## config.mk

```make
export PLATFORM = ihp-sg13g2
export DESIGN_NAME = uart_tx_frame
export DESIGN_NICKNAME = d
export VERILOG_FILES = /design/src/rtl/uart_tx_frame.sv
export SDC_FILE = /design/constraint.sdc
export NUM_CORES = 1
export LEC_CHECK = 0
export ABC_AREA = 1
export BUFFER_PORTS_ARGS = -buffer_cell sg13g2_buf_2
export CAP_MARGIN = 30
export CORE_MARGIN = 25
export CORE_UTILIZATION = 58
export DETAILED_ROUTE_END_ITERATION = 16
export HOLD_SLACK_MARGIN = 0.05
export PLACE_DENSITY = 0.81
export SYNTH_ARGS = -nofsm -noshare
export SYNTH_HDL_FRONTEND = slang
export SYNTH_SLANG_ARGS = --single-unit
```

## constraint.sdc

```tcl
create_clock -name clock -period 1.31 [get_ports clock]
set_input_delay 0.1965 -clock clock [delete_from_list [all_inputs] [get_ports clock]]
set_output_delay 0.1965 -clock clock [all_outputs]
set_load 0.01 [all_outputs]
```

## src/rtl/uart_tx_frame.sv

```systemverilog
// UART transmitter: valid/ready byte intake into a one-entry holding register,
// then start bit, LSB-first data, optional parity and stop bits on a registered line.
module uart_tx_frame #(
  parameter int CLKS_PER_BIT = 10,
  parameter int DATA_BITS    = 8,
  parameter int PARITY_EN    = 1,
  parameter int PARITY_ODD   = 0,
  parameter int STOP_BITS    = 2
) (
  input  logic                 clock,
  input  logic                 reset,
  input  logic [DATA_BITS-1:0] din,
  input  logic                 din_valid,
  output logic                 din_ready,
  output logic                 dout,
  output logic                 busy,
  output logic                 tx_done
);

  localparam int BAUD_W = (CLKS_PER_BIT > 1) ? $clog2(CLKS_PER_BIT) : 1;
  localparam logic [BAUD_W-1:0] BAUD_LAST = BAUD_W'(CLKS_PER_BIT - 1);
  localparam logic [2:0] DATA_LAST = 3'(DATA_BITS - 1);
  localparam logic [2:0] STOP_LAST = 3'(STOP_BITS - 1);

  typedef enum logic [2:0] {IDLE, START, DATA, PARITY, STOP} state_t;

  state_t                state_q, state_d;
  logic [BAUD_W-1:0]     baud_q, baud_d;
  logic [2:0]            idx_q, idx_d;
  logic [DATA_BITS-1:0]  shift_q, shift_d;
  logic [DATA_BITS-1:0]  hold_q, hold_d;
  logic                  hold_full_q, hold_full_d;
  logic                  parity_q, parity_d;
  logic                  dout_q, dout_d;
  logic                  tx_done_q, tx_done_d;
  logic                  bit_end;
  logic                  load;

  always_comb begin
    state_d     = state_q;
    baud_d      = baud_q;
    idx_d       = idx_q;
    shift_d     = shift_q;
    hold_d      = hold_q;
    hold_full_d = hold_full_q;
    parity_d    = parity_q;
    tx_done_d   = 1'b0;
    load        = 1'b0;
    bit_end     = (baud_q == BAUD_LAST);

    if (state_q != IDLE) begin
      baud_d = bit_end ? '0 : baud_q + BAUD_W'(1);
    end

    case (state_q)
      IDLE: begin
        if (hold_full_q) load = 1'b1;
      end
      START: begin
        if (bit_end) begin
          state_d = DATA;
          idx_d   = '0;
        end
      end
      DATA: begin
        if (bit_end) begin
          if (idx_q == DATA_LAST) begin
            state_d = (PARITY_EN != 0) ? PARITY : STOP;
            idx_d   = '0;
          end else begin
            shift_d = shift_q >> 1;
            idx_d   = idx_q + 3'd1;
          end
        end
      end
      PARITY: begin
        if (bit_end) begin
          state_d = STOP;
          idx_d   = '0;
        end
      end
      STOP: begin
        if (bit_end) begin
          if (idx_q == STOP_LAST) begin
            tx_done_d = 1'b1;
            if (hold_full_q) load = 1'b1;
            else             state_d = IDLE;
          end else begin
            idx_d = idx_q + 3'd1;
          end
        end
      end
      default: state_d = IDLE;
    endcase

    // A load needs a full holding register, so it never coincides with an intake.
    if (load) begin
      shift_d     = hold_q;
      parity_d    = (^hold_q) ^ (PARITY_ODD != 0);
      hold_full_d = 1'b0;
      state_d     = START;
      baud_d      = '0;
      idx_d       = '0;
    end else if (din_valid && !hold_full_q) begin
      hold_d      = din;
      hold_full_d = 1'b1;
    end

    case (state_d)
      START:   dout_d = 1'b0;
      DATA:    dout_d = shift_d[0];
      PARITY:  dout_d = parity_d;
      default: dout_d = 1'b1;
    endcase
  end

  always_ff @(posedge clock or posedge reset) begin
    if (reset) begin
      state_q     <= IDLE;
      baud_q      <= '0;
      idx_q       <= '0;
      shift_q     <= '0;
      hold_q      <= '0;
      hold_full_q <= 1'b0;
      parity_q    <= 1'b0;
      dout_q      <= 1'b1;
      tx_done_q   <= 1'b0;
    end else begin
      state_q     <= state_d;
      baud_q      <= baud_d;
      idx_q       <= idx_d;
      shift_q     <= shift_d;
      hold_q      <= hold_d;
      hold_full_q <= hold_full_d;
      parity_q    <= parity_d;
      dout_q      <= dout_d;
      tx_done_q   <= tx_done_d;
    end
  end

  assign din_ready = ~hold_full_q;
  assign dout      = dout_q;
  assign busy      = (state_q != IDLE);
  assign tx_done   = tx_done_q;

endmodule
```

==> results of run 1 <==
==> through the flow <==
stage                     setup WS, ps  hold slack (ps)  instance area [µm²]  utilization [%]  instances
after global routing              9.00             95.2                 3110             70.5        214
after detailed placement          72.7              294                 2990             67.8        202
final                              138              142                 3110             70.5        214
after floorplan                    225              268                 2780                -        176
after global placement             116              291                 2990             67.8        202
after CTS                         54.4              127                 3080             69.9        213
==> sequential cells by signal, summed over array words and instances, names as in the netlist <==
name,flops
baud_q,4
dout,1
hold_full_q,1
hold_q,8
idx_q,3
parity_q,1
shift_q,8
state_q,3
tx_done,1
==> power by group through the flow <==
stage | logic (mW) | registers (mW) | clock network [mW]
6_report | 0.292 | 1.38 | 0.337
5_1_grt | 0.337 | 1.39 | 0.397
4_1_cts | 0.294 | 1.38 | 0.346
3_5_place_dp | 0.292 | 1.40 | 0
3_3_place_gp | 0.277 | 1.39 | 0
2_1_floorplan | 0.239 | 1.38 | 0
==> cell usage in the layout, fill, tap and decap left out, drive strengths merged <==
| cell type | n |
|---|---|
| mux2 | 7 |
| nor2 | 14 |
| nor2b | 2 |
| nor3 | 5 |
| xor2 | 4 |
| nand3 | 12 |
| xnor2 | 7 |
| a221oi | 1 |
| nand2b | 2 |
| a21oi | 10 |
| nand4 | 1 |
| dfrbpq | 30 |
| nand2 | 33 |
| o21ai | 11 |
| a22oi | 7 |
| buf | 38 |
| inv | 30 |
==> cell type report <==
type / instances / share of cell area [%]
flip-flops and latches: 30 / 47.3
repair buffers: 29 / 7.70
inverters: 28 / 5.07
clock buffers: 9 / 2.62
clock inverters: 2 / 0.350
multi-input cells: 116 / 37.0
==> how the worst max path moves through the flow <==
stage | from | to | slack, ps
finish | baud_q[1] | shift_q[4] | 140
global route | state_q[2] | idx_q[0] | 9
CTS | idx_q[0] | shift_q[4] | 50
detailed placement | idx_q[0] | shift_q[4] | 70
global placement | idx_q[0] | baud_q[1] | 120
floorplan | idx_q[0] | idx_q[1] | 230
==> per-layer routing <==
metal	share of wire [%]	up-vias	wire length (µm)
Metal1	-	670	-
Metal4	3.2	2	145
Metal2	56	564	2560
Metal3	40	29	1860
Metal5	0.50	-	23
==> cells by family after synthesis <==
group | after synthesis | synth area share, %
xor+xnor | 11 | 5.74
buf+inv | 30 | 6.20
flops | 30 | 52.9
simple gates | 69 | 20.3
compound gates | 29 | 10.3
mux | 7 | 4.57
==> synth_stat cells <==
cell and count:
dfrbpq_1 30, nand2_1 28, inv_1 26, nor2_1 13, nand3_1 12, o21ai_1 11
a21oi_1 9, a22oi_1 7, mux2_1 7, xnor2_1 7, nand2_2 5, nor3_1 5
xor2_1 4, inv_2 2, nand2b_1 2, nor2b_1 2, a21oi_2 1, a221oi_1 1
buf_1 1, buf_2 1, nand4_1 1, nor2_2 1
==> repair_timing <==
item / CTS / global route
endpoints found under the setup margin: 0 / 11
setup buffers: 0 / 1
gates resized for setup: 0 / 6
==> tightest hold or removal path: cells and delay by family <==
family,cells,cell delay [ps]
compound gates,1,40
buf+inv,1,60
simple gates,1,60
==> flow_summary.toml, run 1 <==
[run_status]
status = "completed"

[global_routing]
grt_max_degree = 9
top_usage_layer = "Metal2"
overflow = 0
grt_pass1_wl_um = 7600
gr-usage-metal4_pct = 0
track_usage_pct = 4.97
antenna_found_initial = 0
grt_pass1_vias = 1271
grt_use_metal3_pct = 7.29
grt_use_metal2_pct = 13.3

[synthesis]
synthCells = 176
synth_top_area_cell = "dfrbpq_1"
syn_nets = 187
synth_warnings = 1
synth_area_leaders = "dfrbpq_1 (53%), nand2_1 (7.3%), inv_1 (5.1%), mux2_1 (4.6%), nand3_1 (3.9%)"
synth_area_um2 = 2780
syn_area_per_cell_um2 = 15.8
synth_seq_area_share_pct = 52.9
synth.distinct_cells = 22
synth_seq_cells = 30
yosysTopAreaCellShare_pct = 52.9

[setup_path]
crit_family = "buffers and inverters"
crit_chain = "inv_2, nand2_2, nor2_2, buf_1, nand3_1, inv_1, buf_1, a22oi_1, o21ai_1"
reg2reg_depth = 9
reg2reg_slack_ps = 140
r2r-end = "shift_q[4]"
critPathMaxStageDelay_ps = 200
reg2reg_from = "baud_q[1]"
cp_max_fo = 7
end_kind = "flip-flop"
crit_arrival_ps = 1270
critPathBufInv = 4
cp_slowest_cell = "dfrbpq_1"
startpoint_type = "flip-flop"
crit_top_cell = "buf_1"
cp.depth = 9
worst-setup-path-type = "flip-flop to flip-flop"
cp.required_ps = 1410

[die]
die_width_um = 119
fp.dieH_um = 119
core_area_um2 = 4410
die_area_um2 = 14200
initial_core_util_pct = 63.0
tapCellCount = 0
rows = 17
ios = 15

[power]
pwr-share-clk_pct = 16.7
combPwrFrac_pct = 14.5
p_per_area_nw_per_um2 = 646
ir_drop_uv = 8030
p_leak_nw = 94.6
switching_share_pct = 19.8
power.internal_mw = 1.61
p_sw_mw = 0.397
seqPwrFrac_pct = 68.7
power_mw = 2.01

[timing]
setup_viol = 0
skew_ps = 5.57
fmax_ghz = 0.854
max-slew-margin-rel_pct = 90.5
fin_setup_tns_ps = 0
rsz0062_at_grt = "no"
hold_violations = 0
worst_pin_slew_ps = 238
drv_fanout = 0
min_period_over_period_pct = 89.4
period_needed_ps = 1170
slew_viol_final = 0

[hold_path]
worstHoldStart = "din[7]"
worstHoldPathType = "primary input to flip-flop"
hold_path_end = "hold_q[7]"
min_path_cells = 3

[route]
wl_per_cell_um = 21.4
drc_errors = 0
wl_um = 4590
vias = 1265
dr.pass1.iters = 4
ant_nets = 0
drt_iter0_drc = 92
via_per_inst = 5.91

[job]
drv_cap = 0

[layout]
fin_nets = 225
seq_area_um2 = 1470
drive_gt1_share_pct = 17.8
areaGrowthSynthToFinish_pct = 11.9
antenna_cells = 0
multiInputGateArea_um2 = 1150
fill_cells = 232

[clock_tree]
htree_num_levels = 3
cts_tree = "built"
ctsHoldBuffers = 0
clock_latency_ps = 230
root_buffer = "buf_2"
cts_buffers = 9
cts_sinks = 30
path_clk_slew_ps = 50
clk_path_buf_depth = 2

[placement]
gp_congestion = 0.495
numPortBuffers = 14
dp_hpwl_um = 3620
Power figures use the tool's default switching activity.
==> run 2: changes to the inputs <==
- SETUP_SLACK_MARGIN: unset -> 0.2
==> flow_summary.toml, run 2 (synthesis gave the netlist of run 1 again) <==
[placement]
dp_hpwl_um = 3620
pre_cts_ws_ps = 72.7
placed_area_um2 = 2990
numPortBuffers = 14
gp_congestion = 0.495

[layout]
fin_nets = 244
final_cell_area_um2 = 3360
reg_top3 = "hold_q x8, shift_q x8, baud_q x4"
final_common_cell = "buf_1"
seq_area_um2 = 1490
most-common-layout-cells = "buf_1 (30), nand2_1 (26), inv_1 (23), buf_2 (23), dfrbpq_1 (21)"
antenna_cells = 0
drive_gt1_share_pct = 26.2
fill_cells = 198
multiInputGateArea_um2 = 1200
areaGrowthSynthToFinish_pct = 21.0

[die]
tapCellCount = 0
die_area_um2 = 14200
rows = 17
fp.dieH_um = 119
core_area_um2 = 4410
die_width_um = 119
ios = 15
initial_core_util_pct = 63.0

[setup_path]
cp.required_ps = 1440
startpoint_type = "flip-flop"
reg2reg_from = "baud_q[1]"
reg2reg_slack_ps = 170
reg2reg_depth = 11
r2r-end = "idx_q[1]"
crit_arrival_ps = 1270
end_kind = "flip-flop"
worst-setup-path-type = "flip-flop to flip-flop"
cp_max_fo = 7

[timing]
worst_pin_slew_ps = 233
skew_ps = 6.08
hold_violations = 0
drv_fanout = 0
fmax_ghz = 0.875
finalWorstSetupSlack_ps = 167
min_period_over_period_pct = 87.2
slew_viol_final = 0
period_needed_ps = 1140
hold_ws_ps = 134
fin_setup_tns_ps = 0
setup_viol = 0
max-slew-margin-rel_pct = 90.7
rsz0062_at_grt = "yes"

[global_routing]
grt_pass1_vias = 1291
grt_pass1_wl_um = 7800
antenna_found_initial = 0
grt_use_metal2_pct = 13.4
track_usage_pct = 5.09
top_usage_layer = "Metal2"
grt_use_metal3_pct = 7.60
gr-usage-metal4_pct = 0
grt_max_degree = 9
overflow = 0

[clock_tree]
path_clk_slew_ps = 50
root_buffer = "buf_2"
cts_sinks = 30
cts_buffers = 9
ctsHoldBuffers = 0
cts_tree = "built"
clk_path_buf_depth = 2
htree_num_levels = 3
clock_latency_ps = 240

[hold_path]
hold_path_end = "hold_q[7]"
min_path_cells = 3
worstHoldPathType = "primary input to flip-flop"
worstHoldStart = "din[7]"

[power]
p_per_area_nw_per_um2 = 599
p_leak_nw = 87.2
ir_drop_uv = 5750
power_mw = 2.01

[route]
vias = 1380
wl_um = 5100
drt_iter0_drc = 103
via_per_inst = 5.92
ant_nets = 0
dr.pass1.iters = 4
drc_errors = 0
wl_per_cell_um = 21.9

[job]
drv_cap = 0

[run_status]
status = "completed"
[run 2: cell types whose count changed in the layout (fill, tap and decap cells not counted), sizes merged]
cell	change
buf	+19
[run 2: routing by layer]
layer / up-vias / routed length [µm]
Metal2: 632 / 2860
Metal5: - / 0
Metal1: 707 / -
Metal4: 0 / 201
Metal3: 41 / 2040
[run 2: how the worst max path moves through the flow]
stage / from / to / cells past startpoint
4_1_cts: baud_q[1] / idx_q[1] / 10
2_1_floorplan: idx_q[0] / idx_q[1] / 9
5_1_grt: baud_q[1] / idx_q[0] / 10
3_3_place_gp: idx_q[0] / baud_q[1] / 8
6_report: baud_q[1] / idx_q[1] / 11
3_5_place_dp: idx_q[0] / shift_q[4] / 7
[run 2: critical path, stage by stage (launching register included)]
cell and delay, ps:
dfrbpq_2 200, inv_4 30, nand2_2 40, nor2_2 90, nand3_1 110, buf_1 100, nand2_2 40, nand2_2 100
a21oi_2 140, nand2_2 90, nand2_1 40, nand2_1 50
[run 2: cell type report]
class                      count  share of cell area [%]
sequential                    30                    44.2
multi-input combinational    116                    35.5
timing repair buffer          48                    12.5
inverter                      28                    5.02
clock buffer                   9                    2.43
clock inverter                 2                   0.324
[run 2: per-stage QoR]
| step | cells | utilization (%) |
|---|---|---|
| global route | 233 | 76.3 |
| floorplan | 176 | - |
| detailed placement | 202 | 67.8 |
| finish | 233 | 76.3 |
| CTS | 223 | 72.5 |
| global placement | 202 | 67.8 |
[run 2: what timing repair did]
action,4_1_cts,5_1_grt
gates resized for setup,12,22
setup endpoints to repair,16,16
endpoints found under the hold margin,0,0
pin swaps,3,10
setup buffers,10,10
[run 2: report_power, final]
part	internal [mW]	switching, mW
Combinational	0.158	0.134
Clock	0.139	0.202
Sequential	1.32	0.0643
Total	1.61	0.400
==> run 3: changes to the inputs <==
- CORE_UTILIZATION: 58 -> 55
- PLACE_DENSITY: 0.81 -> 0.77
==> flow_summary.toml, run 3 (synthesis gave the netlist of run 1 again) <==
[run_status]
status = "completed"

[placement]
place_inst = 201
numPortBuffers = 14
gp_congestion = 0.475
pre_cts_ws_ps = 96.6
placed_area_um2 = 2980
dp_hpwl_um = 3630

[clock_tree]
clk_path_buf_depth = 2
cts_buffers = 9
ctsHoldBuffers = 0
clock_latency_ps = 210
root_buffer = "buf_4"
htree_num_levels = 3
cts_tree = "built"
cts_sinks = 30
path_clk_slew_ps = 40

[setup_path]
crit_end = "tx_done"
cp.required_ps = 1410
reg2reg_depth = 11
worst-setup-path-type = "flip-flop to flip-flop"
startpoint_type = "flip-flop"
crit_arrival_ps = 1250
critPathLaunch = "state_q[2]"
r2r-end = "tx_done"
reg2reg_from = "state_q[2]"
end_kind = "flip-flop"
reg2reg_slack_ps = 170
cp_max_fo = 4

[die]
rows = 18
initial_core_util_pct = 57.9
fp.dieH_um = 121
ios = 15
die_width_um = 121
die_area_um2 = 14700
tapCellCount = 0
core_area_um2 = 4800

[timing]
skew_ps = 2.35
fin_setup_tns_ps = 0
finalWorstSetupSlack_ps = 165
setup_viol = 0
period_needed_ps = 1140
min_period_over_period_pct = 87.4
max-slew-margin-rel_pct = 90.7
drv_fanout = 0
worst_pin_slew_ps = 233
rsz0062_at_grt = "yes"
fmax_ghz = 0.873
hold_violations = 0
slew_viol_final = 0

[layout]
fin_nets = 238
reg_top3 = "hold_q x8, shift_q x8, baud_q x4"
drive_gt1_share_pct = 24.7
most-common-layout-cells = "nand2_1 (25), inv_1 (24), dfrbpq_1 (24), buf_1 (23), buf_2 (17)"
antenna_cells = 0
areaGrowthSynthToFinish_pct = 19.9
final_common_cell = "nand2_1"
fin_cells = 227
final_cell_area_um2 = 3330

[route]
wl_metal3_um = 1930
wl_um = 5000
wl_per_cell_um = 22.0
dr.pass1.iters = 4
metal4_length_um = 189
ant_nets = 0
vias = 1339
drc_errors = 0
drt-metal2-wl_um = 2880
dr.max_layer_used = "Metal4"
drt_iter0_drc = 151
via_per_inst = 5.90

[power]
power_mw = 2.15
ir_drop_uv = 6460
p_leak_nw = 110
p_per_area_nw_per_um2 = 644

[hold_path]
worstHoldPathType = "primary input to flip-flop"
min_path_cells = 3
worstHoldStart = "din[7]"

[global_routing]
track_usage_pct = 5.13
grt_max_degree = 9
overflow = 0
antenna_found_initial = 0
grt_pass1_wl_um = 8150
grt_pass1_vias = 1317

[job]
drv_cap = 0
[run 3: cell types whose count changed in the layout (fill, tap and decap cells not counted), sizes merged]
cell	delta
buf	-6
[run 3: where the power goes]
group / total (mW) / switching [mW] / internal, mW
logic: 0.298 / 0.139 / 0.158
registers: 1.38 / 0.0628 / 1.32
clock network: 0.465 / 0.210 / 0.255
[run 3: worst min-delay path by stage]
stage	end	slack, ps
global placement	shift_q[5]	290
detailed placement	shift_q[5]	300
CTS	hold_q[7]	160
global route	hold_q[6]	150
finish	hold_q[7]	160
floorplan	shift_q[7]	270
[run 3: final cells by class]
| type | instances | area [µm²] |
|---|---|---|
| flip-flops and latches | 30 | 1480 |
| fillers | 234 | 1470 |
| multi-input cells | 116 | 1190 |
| repair buffers | 42 | 359 |
| inverters | 28 | 163 |
| clock buffers | 9 | 131 |
| clock inverters | 2 | 10.9 |
[run 3: per-layer routing]
layer   vias up  global-route usage, %
Metal5        -                      0
Metal4        0                      0
Metal3       38                   7.21
Metal2      600                   14.1
Metal1      701                      -
[run 3: per-stage QoR]
step	hold WS [ps]	utilization, %
after floorplan	268	-
after global placement	291	62.2
after detailed placement	298	62.2
after CTS	155	67.8
after global routing	153	69.4
final	162	69.4
[run 3: critical path, stage by stage (launching register included)]
cell      delay (ps)
dfrbpq_2         200
inv_2             30
nor3_2           110
nand3_1          160
buf_1            110
buf_2             80
buf_1             60
buf_1             60
buf_1             60
buf_1             60
buf_1             70
inv_2             30
[run 3: what timing repair did]
| item | 4_1_cts | 5_1_grt |
|---|---|---|
| pin swaps | 7 | 10 |
| gates resized for setup | 13 | 13 |
| setup buffers | 11 | 4 |
| endpoints found under the setup margin | 12 | 16 |
